[src/rtl/prbs_pkg.sv]
// Shared PRBS31 (x^31 + x^28 + 1) definitions used by the generator and the checker.
package prbs_pkg;

    localparam int unsigned PRBS31_LEN = 31;
    localparam int unsigned TAP_A      = 30;
    localparam int unsigned TAP_B      = 27;

    typedef enum logic [1:0] {
        ACQUIRE,
        VERIFY,
        LOCKED
    } prbs_chk_state_t;

    // Next bit of the sequence given the last 31 bits, newest in s[0].
    function automatic logic prbs31_next(input logic [PRBS31_LEN-1:0] s);
        return s[TAP_A] ^ s[TAP_B];
    endfunction

endpackage

[src/rtl/prbs31_lfsr.sv]
// 31-bit PRBS shift register; each enabled edge shifts in either an external bit or its own
// feedback bit.
module prbs31_lfsr
    import prbs_pkg::*;
(
    input  logic                  clk,
    input  logic                  rst_n,
    input  logic                  en,
    input  logic                  sel_fb,
    input  logic                  bit_in,
    output logic [PRBS31_LEN-1:0] state,
    output logic                  pred
);

    logic [PRBS31_LEN-1:0] s_q, s_d;

    always_comb begin
        pred = prbs31_next(s_q);
        s_d  = s_q;
        if (en) begin
            s_d = {s_q[PRBS31_LEN-2:0], (sel_fb ? pred : bit_in)};
        end
    end

    always_ff @(posedge clk or negedge rst_n) begin
        if (!rst_n) begin
            s_q <= '0;
        end else begin
            s_q <= s_d;
        end
    end

    assign state = s_q;

endmodule

[config.mk]
export PLATFORM = asap7
export DESIGN_NAME = prbs31_lfsr
export DESIGN_NICKNAME = d
export VERILOG_FILES = /design/src/rtl/prbs_pkg.sv /design/src/rtl/prbs31_lfsr.sv
export SDC_FILE = /design/constraint.sdc
export NUM_CORES = 1
export LEC_CHECK = 0
export ABC_AREA = 1
export BUFFER_PORTS_ARGS = -buffer_cell BUFx2_ASAP7_75t_R
export CAP_MARGIN = 20
export CORE_MARGIN = 1
export CORE_UTILIZATION = 30
export CORNER = TC
export DETAILED_ROUTE_END_ITERATION = 10
export GPL_TIMING_DRIVEN = 0
export SYNTH_ARGS = -nofsm -noshare
export SYNTH_HDL_FRONTEND = slang
export SYNTH_SLANG_ARGS = --single-unit
export TNS_END_PERCENT = 5
[constraint.sdc]
# times in ps, capacitances in fF
create_clock -name clk -period 311 [get_ports clk]
set_clock_uncertainty 15 [all_clocks]
set_input_delay 77.75 -clock clk [delete_from_list [all_inputs] [get_ports clk]]
set_output_delay 77.75 -clock clk [all_outputs]
set_load 2 [all_outputs]
[asap7_excerpts/config.mk]
# Excerpt of asap7/config.mk
# The design's config.mk overrides what is set with ?=.
export DONT_USE_CELLS          = *x1p*_ASAP7* *xp*_ASAP7*
export DONT_USE_CELLS          += SDF* ICG*
export IO_PLACER_H             ?= M4
export IO_PLACER_V             ?= M5
export MIN_ROUTING_LAYER       ?= M2
export MIN_CLK_ROUTING_LAYER   ?= M4
export MAX_ROUTING_LAYER       ?= M7
[asap7_excerpts/tech.lef]
# Excerpt of asap7/lef/asap7_tech_1x_201209.lef
LAYER M2
  TYPE ROUTING ;
  DIRECTION HORIZONTAL ;
  WIDTH 0.018 ;
  PITCH 0.045 0.036 ;
END M2
LAYER M3
  TYPE ROUTING ;
  DIRECTION VERTICAL ;
  PITCH 0.036 ;
  WIDTH 0.018 ;
END M3
LAYER M4
  TYPE ROUTING ;
  DIRECTION HORIZONTAL ;
  PITCH 0.048 ;
  WIDTH 0.024 ;
END M4
LAYER M5
  TYPE ROUTING ;
  DIRECTION VERTICAL ;
  PITCH 0.048 ;
  WIDTH 0.024 ;
END M5
LAYER M6
  TYPE ROUTING ;
  DIRECTION HORIZONTAL ;
  PITCH 0.064 ;
  WIDTH 0.032 ;
END M6
LAYER M7
  TYPE ROUTING ;
  DIRECTION VERTICAL ;
  PITCH 0.064 ;
  WIDTH 0.032 ;
  TYPE ROUTING ;
  DIRECTION VERTICAL ;
END M7
# Excerpt of asap7/lef/asap7sc7p5t_28_R_1x_220121a.lef
SITE asap7sc7p5t
  CLASS CORE ;
  SIZE 0.054 BY 0.270 ;
END asap7sc7p5t
[asap7_excerpts/setRC.tcl]
# Excerpt of asap7/setRC.tcl
# Resistance in kohm and capacitance in fF, per um of wire. Final timing uses extracted values instead.
set_layer_rc -layer M2 -resistance 4.62311E-02 -capacitance 1.84542E-01
set_layer_rc -layer M3 -resistance 3.63251E-02 -capacitance 1.53955E-01
set_layer_rc -layer M4 -resistance 2.03083E-02 -capacitance 1.89434E-01
set_layer_rc -layer M5 -resistance 1.93005E-02 -capacitance 1.71593E-01
set_layer_rc -layer M6 -resistance 1.18619E-02 -capacitance 1.76146E-01
set_layer_rc -layer M7 -resistance 1.25311E-02 -capacitance 1.47030E-01
set_wire_rc -signal -resistance 3.23151E-02 -capacitance 1.73323E-01
set_wire_rc -clock -resistance 5.13971E-02 -capacitance 1.44549E-01
[asap7_excerpts/cells.lib]
/* An excerpt, not the whole library; the values are those that the flow read. It holds, for a
   selection of cell families, the type with the most instances after synthesis of run 1. Some cells
   of the worst setup path after synthesis of run 1 are included. Some of that path's arcs have
   their delay table, in full. All files have the units and conditions of the first. Other cells,
   attributes and tables are omitted. */
/* asap7/lib/NLDM/asap7sc7p5t_AO_RVT_TT_nldm_211120.lib.gz */
library (asap7sc7p5t_AO_RVT_TT_nldm_211120) {
  delay_model : table_lookup;
  capacitive_load_unit (1,ff);
  leakage_power_unit : "1pW";
  time_unit : "1ps";
  voltage_unit : "1V";
  nom_temperature : 25;
  nom_voltage : 0.7;
  operating_conditions (PVT_0P7V_25C) {
    process : 1;
    temperature : 25;
    voltage : 0.7;
  }
  cell (AO21x2_ASAP7_75t_R) {
    area : 0.10206;
    leakage_power () {
      value : 173.034;
    }
    pin (Y) {
      direction : output;
      function : "(A1 * A2) + (B)";
    }
    pin (A1) {
      direction : input;
      capacitance : 0.556339;
    }
    pin (A2) {
      direction : input;
      capacitance : 0.5718;
    }
    pin (B) {
      direction : input;
      capacitance : 0.572446;
    }
  }
}
/* asap7/lib/NLDM/asap7sc7p5t_INVBUF_RVT_TT_nldm_220122.lib.gz */
library (asap7sc7p5t_INVBUF_RVT_TT_nldm_211120) {
  lu_table_template (delay_template_7x7_x1) {
    variable_1 : input_net_transition;
    variable_2 : total_output_net_capacitance;
  }
  cell (INVx1_ASAP7_75t_R) {
    area : 0.04374;
    leakage_power () {
      value : 51.1588;
    }
    pin (Y) {
      direction : output;
      function : "!A";
      timing () {
        related_pin : "A";
        timing_sense : negative_unate;
        timing_type : combinational;
        cell_rise (delay_template_7x7_x1) {
          index_1 ("5, 10, 20, 40, 80, 160, 320");
          index_2 ("0.72, 1.44, 2.88, 5.76, 11.52, 23.04, 46.08");
          values ( \
            "6.90715, 9.84125, 15.5755, 26.9756, 49.6911, 95.0852, 185.841", \
            "8.69936, 11.6159, 17.3129, 28.738, 51.4415, 96.774, 187.526", \
            "11.5932, 15.2686, 21.1646, 32.4575, 55.0418, 100.506, 191.151", \
            "15.6899, 20.6986, 28.2361, 39.9619, 62.513, 107.798, 198.791", \
            "21.0838, 28.1233, 38.7407, 54.3196, 77.9532, 123.03, 213.516", \
            "28.5652, 38.3047, 53.061, 74.7708, 106.1, 154.007, 243.749", \
            "38.8422, 52.0426, 72.259, 102.852, 146.785, 210.057, 305.864" \
          );
        }
      }
    }
    pin (A) {
      direction : input;
      capacitance : 0.619928;
    }
  }
}
/* asap7/lib/NLDM/asap7sc7p5t_SEQ_RVT_TT_nldm_220123.lib */
library (asap7sc7p5t_SEQ_RVT_TT_nldm_220123) {
  lu_table_template (delay_template_7x7) {
    variable_1 : input_net_transition;
    variable_2 : total_output_net_capacitance;
  }
  cell (DFFASRHQNx1_ASAP7_75t_R) {
    area : 0.37908;
    leakage_power () {
      value : 288.555;
    }
    pin (QN) {
      direction : output;
      function : "IQN";
      timing () {
        related_pin : "CLK";
        timing_sense : non_unate;
        timing_type : rising_edge;
        cell_fall (delay_template_7x7) {
          index_1 ("5, 10, 20, 40, 80, 160, 320");
          index_2 ("0.72, 1.44, 2.88, 5.76, 11.52, 23.04, 46.08");
          values ( \
            "52.3163, 58.133, 67.2161, 80.6453, 102.26, 141.037, 216.121", \
            "54.0278, 59.8579, 68.9454, 82.3745, 103.994, 142.767, 217.848", \
            "57.3852, 63.2169, 72.3062, 85.7377, 107.359, 146.133, 221.215", \
            "63.0432, 68.8819, 77.9739, 91.4094, 113.046, 151.79, 226.828", \
            "71.2421, 77.1001, 86.1947, 99.6339, 121.274, 160.028, 235.072", \
            "82.509, 88.3227, 97.4044, 110.844, 132.466, 171.227, 246.26", \
            "97.6352, 103.419, 112.47, 125.896, 147.549, 186.348, 261.403" \
          );
        }
      }
    }
    pin (CLK) {
      direction : input;
      capacitance : 0.462899;
    }
    pin (D) {
      direction : input;
      capacitance : 0.561679;
    }
    pin (RESETN) {
      direction : input;
      capacitance : 0.73979;
    }
    pin (SETN) {
      direction : input;
      capacitance : 1.07945;
    }
    ff (IQN,IQNN) {
      clear : "!SETN";
      clocked_on : "CLK";
      next_state : "!D";
      preset : "!RESETN";
    }
  }
}
/* asap7/lib/NLDM/asap7sc7p5t_SIMPLE_RVT_TT_nldm_211120.lib.gz */
library (asap7sc7p5t_SIMPLE_RVT_TT_nldm_211120) {
  lu_table_template (delay_template_7x7_x1) {
    variable_1 : input_net_transition;
    variable_2 : total_output_net_capacitance;
  }
  cell (AND2x2_ASAP7_75t_R) {
    area : 0.08748;
    pin (Y) {
      direction : output;
      function : "(A * B)";
      timing () {
        related_pin : "B";
        timing_sense : positive_unate;
        timing_type : combinational;
        cell_fall (delay_template_7x7_x1) {
          index_1 ("5, 10, 20, 40, 80, 160, 320");
          index_2 ("1.44, 2.88, 5.76, 11.52, 23.04, 46.08, 92.16");
          values ( \
            "19.0076, 22.1021, 27.4, 37.0981, 55.9564, 93.4625, 168.359", \
            "20.6979, 23.8095, 29.1045, 38.8141, 57.6798, 95.1968, 170.106", \
            "24.3725, 27.4639, 32.7735, 42.4365, 61.305, 98.8263, 173.737", \
            "30.8326, 34.0313, 39.3245, 49.0644, 67.8802, 105.382, 180.273", \
            "39.9316, 43.3393, 48.9381, 58.8166, 77.7734, 115.191, 190.062", \
            "52.7046, 56.5145, 62.5248, 72.6568, 91.5942, 129.17, 203.843", \
            "70.514, 74.9035, 81.5415, 92.181, 111.274, 148.692, 223.792" \
          );
        }
      }
    }
    pin (A) {
      direction : input;
      capacitance : 0.483326;
    }
    pin (B) {
      direction : input;
      capacitance : 0.526322;
    }
  }
  cell (NOR2x1_ASAP7_75t_R) {
    area : 0.08748;
    leakage_power () {
      value : 82.0628;
    }
    pin (Y) {
      direction : output;
      function : "(!A * !B)";
    }
    pin (A) {
      direction : input;
      capacitance : 1.00136;
    }
    pin (B) {
      direction : input;
      capacitance : 1.01718;
    }
  }
}
The excerpt's cells in the synthesized netlist of run 1:

Cells by type
* DFFASRHQNx1: number 31, area 11.751 um^2
* INVx1: number 31, area 1.356 um^2
* NOR2x1: number 30, area 2.624 um^2
* AO21x2: number 29, area 2.960 um^2
* AND2x2: number 1, area 0.087 um^2
* types not in the excerpt (10): number 16, area 2.143 um^2
* all cells: number 138, area 20.922 um^2

Slew, load and delay along the worst setup path after synthesis of run 1:

No wires, ideal clock.

* path type: flip-flop to output port
* launch clock arrival: 0.0 ps

Arc by arc
* DFFASRHQNx1: arc CLK to QN, edge in and out rise to fall, slew at the input 0.0 ps, load 2.61 fF, arc delay 63.8 ps, arrival at the output 63.8 ps
* INVx1: arc A to Y, edge in and out fall to rise, slew at the input 36.2 ps, load 2.99 fF, arc delay 27.3 ps, arrival at the output 91.1 ps
* NAND2x1: arc B to Y, edge in and out rise to fall, slew at the input 33.8 ps, load 1.49 fF, arc delay 15.9 ps, arrival at the output 107.1 ps
* AND2x2: arc B to Y, edge in and out fall to fall, slew at the input 18.6 ps, load 2.00 fF, arc delay 25.1 ps, arrival at the output 132.1 ps

* arrival: 132.1 ps
* required time: 218.2 ps
* slack: 86.1 ps

==> run summary, run 1 <==
clk root buf: BUFx2
Detailed Place HPWL: 261 um
wl on M2: 152 um
largest net degree at the start of global routing: 32
Synth area leaders: DFFASRHQNx1, AO21x2, NOR2x1, INVx1, BUFx12f
kind of critical path: flop to primary output
Critical Path AT: 207 ps
Placer Congestion: 0.509
number of synthesis warnings: 1
Final period util: 0.963
Antenna Nets Post-Route: 0
Clock Latency Late Sink: 51 ps
Critical Path Max Stage Delay: 76 ps
endpoints failing setup: 0
M3 WL: 165 um
ant diodes: 0
final WL: 365 um
# nets final: 215
CTS Buffer Depth: 2
level count of the clock H-tree: 2
RSZ-0062 raised after global routing: false
Synth Instances: 138
max-slew violation count: 0
Overall Global Routing Usage: 0.0451
sequential standard cell area: 11.8 sq um
Clock Sinks: 31
status: finished clean
PwrDens: 11400 nW/um^2
Int Power: 204 uW
global-route wire length before repair: 621 um
total number of vias: 1369
Hold WC Path Type: input port to async pin
Psw: 107 uW
CTS buffer count: 5
critical path's slowest cell: DFFASRHQNx1
CP Launch Type: flop
synthesis-stage register bit count: 31
number of library cell types mapped by synthesis: 15
P_leak: 18.4 nW
Reg clk slew, reported paths: 31 ps
overflow left after global routing: 0
area occupied by multi-input gates: 6.37 sq um
Area Growth Syn to Fin: 30.7%
worst IR drop on VDD: 1820 uV
Initial Utilization: 0.311
Die Width: 10.4 um
IO buf count: 35
# hold bufs at CTS: 0
via/cell ratio: 5.05
drt first-iter violations: 15
Final Util: 0.406
crit path max fanout: 3
CP required: 218 ps
sequential area share after synthesis: 0.562
max reg flops: 31
Worst Tran Pin Value: 148 ps
postcts setup bufs: 0
maximum clock rate: 3340 MHz
share of the synthesized area in the top cell type: 0.562
site row count: 30
Cells after DPL: 263
PostCTS Resize Cnt: 0
drt wl/cell: 1.35 um
max cap viols: 0
fin cells: 271
number of global-route vias before repair: 1355
Post-synth ARST share: 1.00
total core area: 67.4 sq um
leading area contributor after synthesis: DFFASRHQNx1
clock share of power: 0.268
die height: 10.4 um
Seq pwr share: 0.412
M4 wire len: 28 um
setup total negative slack: 0 ps
CP cell instances: INVx1, NAND2x1, AND2x2, BUFx2
# DRC: 0
Synth top cells by count: DFFASRHQNx1, INVx1, NOR2x1
Synth Area per Inst: 0.152 sq um
Net Sw Frac: 0.344
Comb pwr share: 0.321
crit end category: primary output
die area: 107 sq um
Final Hold Viols: 0
Tmin final: 300 ps
DRT Pass-1 Iters: 3
area of the mapped netlist: 20.9 sq um
share of cells above drive strength 1: 0.389
Fill cells: 392
io pins: 37
Slew headroom: 0.539
main flop type after synthesis: DFFASRHQNx1
CTS tree: built
==> stage by stage <==
step | cell area (sq um) | power (mW) | hold WS, ps | setup WS [ps]
finish | 27.4 | 0.311 | 25.3 | 11.5
global placement | 26.5 | 0.231 | 55.8 | 70.9
CTS | 27.4 | 0.314 | 28.3 | 8.78
floorplan | 22.2 | 0.199 | 41.6 | 86.1
detailed placement | 26.5 | 0.231 | 56.5 | 70.7
global route | 27.4 | 0.323 | 25.7 | 2.72
==> worst paths after layout <==
| check | from | to | slack, ps | cells after the start |
|---|---|---|---|---|
| min in group clk | bit_in | state[0] | 29 | 3 |
| min reg2reg | state[0] | state[0] | 54 | 2 |
| max in group asynchronous | rst_n | state[4] | 214 | 1 |
| max reg2reg | state[30] | state[0] | 142 | 4 |
| min | rst_n | state[23] | 25 | 1 |
| max | state[30] | pred | 11 | 4 |
==> critical path, delay by kind of cell, from the launching register on <==
family / cells / cell delay [ps]
and+or+nand+nor: 2 / 36
DFF: 1 / 76
buffers and inverters: 2 / 43
==> routing by layer <==
metal  up-vias  global-route usage  part of all wire
M1         519                   -                 -
M2         760              0.0953              0.42
M3          64              0.0822              0.45
M4          26              0.0249             0.077
M5           0              0.0209             0.052
M6           0                   0                 0
M7           -                   0                 0
==> cells in the final DEF, fill, tap and decap left out <==
cell type and n:
NOR2x1 30, AO21x2 29, BUFx3 2, OR2x2 1
BUFx8 1, BUFx4f 1, DFFASRHQNx1 31, BUFx12f 4
BUFx10 1, AND2x2 1, INVx2 1, INVx1 31
BUFx2 40, INVx3 1, NAND2x1 2, AOI21x1 1
TIEHIx1 31, OAI21x1 2, AO21x1 1
==> power by group through the flow <==
stage	Sequential, mW	Clock, mW	Combinational, mW
2_1_floorplan	0.129	0	0.0692
3_3_place_gp	0.131	0	0.100
3_5_place_dp	0.131	0	0.100
4_1_cts	0.128	0.0846	0.101
5_1_grt	0.129	0.0880	0.106
6_report	0.128	0.0832	0.0995
==> cell families after synthesis <==
group,share of synthesized area
buffers and inverters,0.132
AOI/OAI and AO/OA,0.162
DFF,0.562
other,0.00209
and+or+nand+nor,0.142
==> layout make-up <==
class                           count  area share
Inverter                           32      0.0517
Tap cell                           60      0.0640
Tie cell                           31      0.0496
Multi-Input combinational cell     67       0.233
Clock inverter                      1     0.00267
Clock buffer                        7      0.0272
Buffer                              7      0.0490
Timing Repair Buffer               35      0.0933
Sequential cell                    31       0.430
(Power assumes the default switching activity.)
==> run 2: changes to the inputs <==
--- a/config.mk
+++ b/config.mk
@@ -5,7 +5,6 @@
 export SDC_FILE = /design/constraint.sdc
 export NUM_CORES = 1
 export LEC_CHECK = 0
-export ABC_AREA = 1
 export BUFFER_PORTS_ARGS = -buffer_cell BUFx2_ASAP7_75t_R
 export CAP_MARGIN = 20
 export CORE_MARGIN = 1
==> run 2 against run 1 <==
Compared with the run above:
- utilization grew 0.89 points
- combinational power fell by 6.0%
- synthesized cell count fell by 1.4%
- critical path depth fell by 2
- largest power group unchanged
==> run summary, run 2 <==
Tmin final: 281 ps (was 300 ps)
total number of vias: 1293 (was 1369)
family with the most delay on the worst path: flip-flops (unchanged)
worst IR drop on VDD: 2290 uV (was 1820 uV)
critical path's slowest cell: DFFASRHQNx1 (unchanged)
Detailed Place HPWL: 258 um (was 261 um)
Psw: 100 uW (was 107 uW)
kind of critical path: flop to primary output (unchanged)
complex-gate fraction of the synthesized area: 0.168 (was 0.162)
Synth top cells by count: INVx1, OA21x2, DFFASRHQNx1 (was DFFASRHQNx1, INVx1, NOR2x1)
Final Hold Viols: 0 (unchanged)
RSZ-0062 raised after global routing: false (unchanged)
# DRC: 0 (unchanged)
total core area: 63.4 sq um (was 67.4 sq um)
max reg flops: 31 (unchanged)
crit path from: state[27] (was state[30])
most common cell after layout, fill and taps aside: BUFx2 (unchanged)
Seq pwr share: 0.470 (was 0.412)
final WL: 348 um (was 365 um)
CP cell instances: XOR2x2, BUFx2 (was INVx1, NAND2x1, AND2x2, BUFx2)
largest net degree at the start of global routing: 32 (unchanged)
io pins: 37 (unchanged)
Hold WC Path Type: input port to async pin (unchanged)
number of library cell types mapped by synthesis: 10 (was 15)
drt first-iter violations: 5 (was 15)
main flop type after synthesis: DFFASRHQNx1 (unchanged)
crit path max fanout: 3 (unchanged)
via/cell ratio: 4.84 (was 5.05)
share of the synthesized area in the top cell type: 0.586 (was 0.562)
clk root buf: BUFx2 (unchanged)
level count of the clock H-tree: 2 (unchanged)
synthesis-stage register bit count: 31 (unchanged)
# nets final: 213 (was 215)
Synth Instances: 136 (was 138)
Fill cells: 342 (was 392)
Synth area leaders: DFFASRHQNx1, OA21x2, NAND2x1, INVx1, BUFx4f (was DFFASRHQNx1, AO21x2, NOR2x1, INVx1, BUFx12f)
area occupied by multi-input gates: 6.15 sq um (was 6.37 sq um)
area share of fa/ha/maj cells after synthesis: 0 (unchanged)
PostCTS Resize Cnt: 0 (unchanged)
site row count: 29 (was 30)
status: finished clean (unchanged)
r2r startpoint: state[27] (was state[30])
most frequent cell after synthesis: INVx1
Initial Utilization: 0.316 (was 0.311)
pre-CTS setup slack: 88.5 ps (was 70.7 ps)
Int Power: 216 uW (was 204 uW)
IO buf count: 35 (unchanged)
Antenna Nets Post-Route: 0 (unchanged)
Net Sw Frac: 0.316 (was 0.344)
PwrDens: 12000 nW/um^2 (was 11400 nW/um^2)
Worst Tran Pin Value: 139 ps (was 148 ps)
Placer Congestion: 0.504 (was 0.509)
Area Growth Syn to Fin: 31.3% (was 30.7%)
CP required: 218 ps (about the same)
Reg clk slew, reported paths: 28 ps (was 31 ps)
postcts setup bufs: 0 (unchanged)
number of synthesis warnings: 1 (unchanged)
Overall Global Routing Usage: 0.0453 (was 0.0451)
max cap viols: 0 (unchanged)
commonest non-fill, non-tap cells in the layout: BUFx2, INVx1, OA21x2, DFFASRHQNx1, TIEHIx1 (was BUFx2, INVx1, DFFASRHQNx1, TIEHIx1, NOR2x1)
main combinational cell family by area after synthesis: compound AO/OA/AOI/OAI gates (unchanged)
crit end category: primary output (unchanged)
CTS Buffer Depth: 2 (unchanged)
Die Width: 10.2 um (was 10.4 um)
die height: 10.2 um (was 10.4 um)
ant diodes: 0 (unchanged)
# hold bufs at CTS: 0 (unchanged)
P_leak: 18.3 nW (was 18.4 nW)
CTS tree: built (unchanged)
Post-synth ARST share: 1.00 (unchanged)
Clock Latency Late Sink: 49 ps (was 51 ps)
area of the mapped netlist: 20.0 sq um (was 20.9 sq um)
Final WS setup: 29.7 ps (was 11.5 ps)
share of cells above drive strength 1: 0.402 (was 0.389)
clock share of power: 0.235 (was 0.268)
post-synthesis xor/xnor area fraction: 0.00800 (was 0)
overflow left after global routing: 0 (unchanged)
Slew headroom: 0.566 (was 0.539)
CTS buffer count: 5 (unchanged)
Comb pwr share: 0.295 (was 0.321)
Buffers & Inverters on Critical Path: 1 (was 2)
DRT Pass-1 Iters: 2 (was 3)
Simple-Gate Fraction of Synth Area: 0.131 (was 0.142)
drt wl/cell: 1.30 um (was 1.35 um)
setup total negative slack: 0 ps (unchanged)
leading area contributor after synthesis: DFFASRHQNx1 (unchanged)
CP Launch Type: flop (unchanged)
Critical Path AT: 189 ps (was 207 ps)
Clock Sinks: 31 (unchanged)
maximum clock rate: 3560 MHz (was 3340 MHz)
die area: 104 sq um (was 107 sq um)
global-route wire length before repair: 566 um (was 621 um)
Final period util: 0.904 (was 0.963)
number of global-route vias before repair: 1277 (was 1355)
Synth Area per Inst: 0.147 sq um (was 0.152 sq um)
max-slew violation count: 0 (unchanged)
sequential area share after synthesis: 0.586 (was 0.562)
Critical Path Max Stage Delay: 75 ps (was 76 ps)
endpoints failing setup: 0 (unchanged)
sequential standard cell area: 11.8 sq um (unchanged)
-- run 2: per-layer routing --
metal  vias up  global-route usage  wire, um
M7           -                   0         0
M6           0                   0         0
M5           0              0.0210        18
M4          21              0.0298        36
M3          61              0.0802       154
M2         699              0.0945       139
M1         512                   -         -
-- run 2: path summary, 6_finish.rpt --
path	depth (start not counted)	slack, ps	to
max in group asynchronous	1	218	state[9]
worst max-delay path	2	30	pred
worst max register to register	3	126	state[0]
worst min-delay path	1	29	state[29]
min in group clk	3	45	state[0]
worst min register to register	2	49	state[26]
-- run 2: layout make-up --
type / instances / area share
well taps: 58 / 0.0643
multi-input cells: 64 / 0.234
flip-flops and latches: 31 / 0.447
tie cells: 31 / 0.0515
clock buffers: 8 / 0.0271
repair buffers: 35 / 0.0970
plain buffers: 7 / 0.0249
inverters: 33 / 0.0548
-- run 2: worst register-to-register path, stage delays in order, from the launching register on --
cell,delay [ps]
DFFASRHQNx1,75
XOR2x2,43
OA21x2,21
AO21x2,15
-- run 2: kinds of logic (layout without fill, tap and decap cells) --
logic type	count (synthesis)	in the layout
flops	31	31
buf+inv	40	83
simple gates	30	30
compound gates	33	33
xor+xnor	1	1
other cells	1	31
-- run 2: power by group through the flow --
stage	registers (mW)	logic [mW]	clock network (mW)
floorplan	0.150	0.0641	0
global placement	0.152	0.0943	0
detailed placement	0.152	0.0945	0
CTS	0.149	0.0948	0.0759
global route	0.150	0.0993	0.0789
finish	0.149	0.0935	0.0742
-- run 2: per-stage QoR --
step,std cells,utilization,hold WS (ps),area [sq um],power (mW)
final,267,0.415,28.7,26.3,0.316
after global routing,267,0.415,33.4,26.3,0.328
after CTS,267,0.415,33.2,26.3,0.320
after detailed placement,259,0.404,55.1,25.6,0.246
after global placement,259,0.404,54.6,25.6,0.246
after floorplan,166,-,41.6,21.4,0.215
==> run 3: changes to the inputs <==
--- a/config.mk
+++ b/config.mk
@@ -12,6 +12,8 @@
 export CORNER = TC
 export DETAILED_ROUTE_END_ITERATION = 10
 export GPL_TIMING_DRIVEN = 0
+export PLACE_DENSITY_LB_ADDON = 0.3
+export RECOVER_POWER = 25
 export SYNTH_ARGS = -nofsm -noshare
 export SYNTH_HDL_FRONTEND = slang
 export SYNTH_SLANG_ARGS = --single-unit
==> run 3 against run 2 <==
Compared with the run above:
- sequential share of layout area fell by 0.12 points
- final cell count stayed put
- via count rose by 1.5%
- combinational power is essentially flat
- critical path depth unchanged
- utilization increased by 0.11 points
- cell area grew 0.28%
- count of clock-buffer cells in the layout stayed put
- largest cell class unchanged
- highest routed layer unchanged
==> run summary, run 3 (same netlist as run 2, synthesis figures left out) <==
maximum clock rate: 3560 MHz (about the same)
postcts setup bufs: 0 (unchanged)
Clock Sinks: 31 (unchanged)
kind of critical path: flop to primary output (unchanged)
critical path's slowest cell: DFFASRHQNx1 (unchanged)
M3 WL: 158 um (was 154 um)
Worst Tran Pin Value: 133 ps (was 139 ps)
RSZ-0062 raised after global routing: false (unchanged)
Reg clk slew, reported paths: 28 ps (about the same)
Tmin final: 281 ps (about the same)
most common cell after layout, fill and taps aside: BUFx2 (unchanged)
Max Used Layer: M5 (unchanged)
wl on M2: 140 um (was 139 um)
CP Launch Type: flop (unchanged)
Detailed Place HPWL: 263 um (was 258 um)
total number of vias: 1313 (was 1293)
area occupied by multi-input gates: 6.15 sq um (unchanged)
Buffers & Inverters on Critical Path: 1 (unchanged)
worst IR drop on VDD: 1950 uV (was 2290 uV)
overflow left after global routing: 0 (unchanged)
CP cell instances: XOR2x2, BUFx2 (unchanged)
ant diodes: 0 (unchanged)
sequential standard cell area: 11.8 sq um (unchanged)
Fill cells: 360 (was 342)
status: finished clean (unchanged)
die height: 10.2 um (unchanged)
crit path max fanout: 3 (unchanged)
crit end category: primary output (unchanged)
drt first-iter violations: 27 (was 5)
Critical Path Max Stage Delay: 75 ps (about the same)
share of cells above drive strength 1: 0.402 (unchanged)
global-route wire length before repair: 574 um (was 566 um)
site row count: 29 (unchanged)
via/cell ratio: 4.92 (was 4.84)
endpoints failing setup: 0 (unchanged)
P_leak: 18.4 nW (was 18.3 nW)
M4 wire len: 39 um (was 36 um)
CTS tree: built (unchanged)
number of global-route vias before repair: 1315 (was 1277)
total core area: 63.4 sq um (unchanged)
Final WS setup: 30.2 ps (was 29.7 ps)
Area Growth Syn to Fin: 31.6% (was 31.3%)
setup total negative slack: 0 ps (unchanged)
io pins: 37 (unchanged)
drt wl/cell: 1.33 um (was 1.30 um)
# DRC: 0 (unchanged)
Critical Path AT: 188 ps (was 189 ps)
Placer Congestion: 0.503 (was 0.504)
Final Hold Viols: 0 (unchanged)
Hold WC Path Type: input port to async pin (unchanged)
Overall Global Routing Usage: 0.0451 (was 0.0453)
max reg flops: 31 (unchanged)
pre-CTS setup slack: 88.4 ps (was 88.5 ps)
Clock Latency Late Sink: 49 ps (about the same)
Slew headroom: 0.584 (was 0.566)
DRT Pass-1 Iters: 2 (unchanged)
clk root buf: BUFx2 (unchanged)
IO buf count: 35 (unchanged)
commonest non-fill, non-tap cells in the layout: BUFx2, INVx1, OA21x2, DFFASRHQNx1, TIEHIx1 (unchanged)
max-slew violation count: 0 (unchanged)
PwrDens: 12200 nW/um^2 (was 12000 nW/um^2)
# hold bufs at CTS: 0 (unchanged)
# nets final: 213 (unchanged)
Antenna Nets Post-Route: 0 (unchanged)
die area: 104 sq um (unchanged)
CTS buffer count: 5 (unchanged)
largest net degree at the start of global routing: 32 (unchanged)
CP required: 218 ps (about the same)
max cap viols: 0 (unchanged)
CTS Buffer Depth: 2 (unchanged)
Final period util: 0.903 (was 0.904)
Initial Utilization: 0.316 (unchanged)
final WL: 354 um (was 348 um)
Die Width: 10.2 um (unchanged)
family with the most delay on the worst path: flip-flops (unchanged)
PostCTS Resize Cnt: 0 (unchanged)
level count of the clock H-tree: 2 (unchanged)
## run 3: cell count changes in the layout (fill, tap and decap cells not counted)
cell	delta
BUFx10	-1
BUFx2	-1
BUFx8	+2
## run 3: layout make-up
class	instances	share of cell area
Inverter	33	0.0547
Timing Repair Buffer	35	0.0967
Multi-Input combinational cell	64	0.233
Sequential cell	31	0.445
Tie cell	31	0.0514
Buffer	7	0.0249
Tap cell	58	0.0641
Clock buffer	8	0.0298
## run 3: worst paths after layout
check / startpoint / to / slack, ps / depth (start not counted)
max in group asynchronous: rst_n / state[13] / 219 / 1
hold reg to reg: state[6] / state[7] / 51 / 2
setup / recovery: state[27] / pred / 30 / 2
min in group clk: en / state[0] / 46 / 3
hold / removal: rst_n / state[30] / 31 / 1
setup reg to reg: state[27] / state[0] / 126 / 3
## run 3: stage by stage
| stage | instance area, sq um | cells | util | power (mW) | hold WS [ps] |
|---|---|---|---|---|---|
| 2_1_floorplan | 21.4 | 166 | - | 0.215 | 41.6 |
| 4_1_cts | 26.4 | 267 | 0.416 | 0.325 | 31.5 |
| 6_report | 26.4 | 267 | 0.416 | 0.321 | 30.7 |
| 3_3_place_gp | 25.6 | 259 | 0.404 | 0.246 | 54.8 |
| 3_5_place_dp | 25.6 | 259 | 0.404 | 0.247 | 54.9 |
| 5_1_grt | 26.4 | 267 | 0.416 | 0.334 | 31.8 |
## run 3: report_power, final
part / switching [mW] / internal (mW) / total [mW] / leakage, nW
combinational: 0.0473 / 0.0462 / 0.0935 / 11.4
clock: 0.0380 / 0.0409 / 0.0788 / 0.887
sequential: 0.0144 / 0.134 / 0.149 / 6.11
## run 3: metal layers
metal  vias up  GRT usage
M2         724     0.0912
M5           0     0.0168
M3          56     0.0839
M4          21     0.0310
M7           -          0
M1         512          -
M6           0          0
## run 3: worst register-to-register path: stages (launching register included)
cell and delay (ps):
DFFASRHQNx1 75, XOR2x2 43, OA21x2 21, AO21x2 15
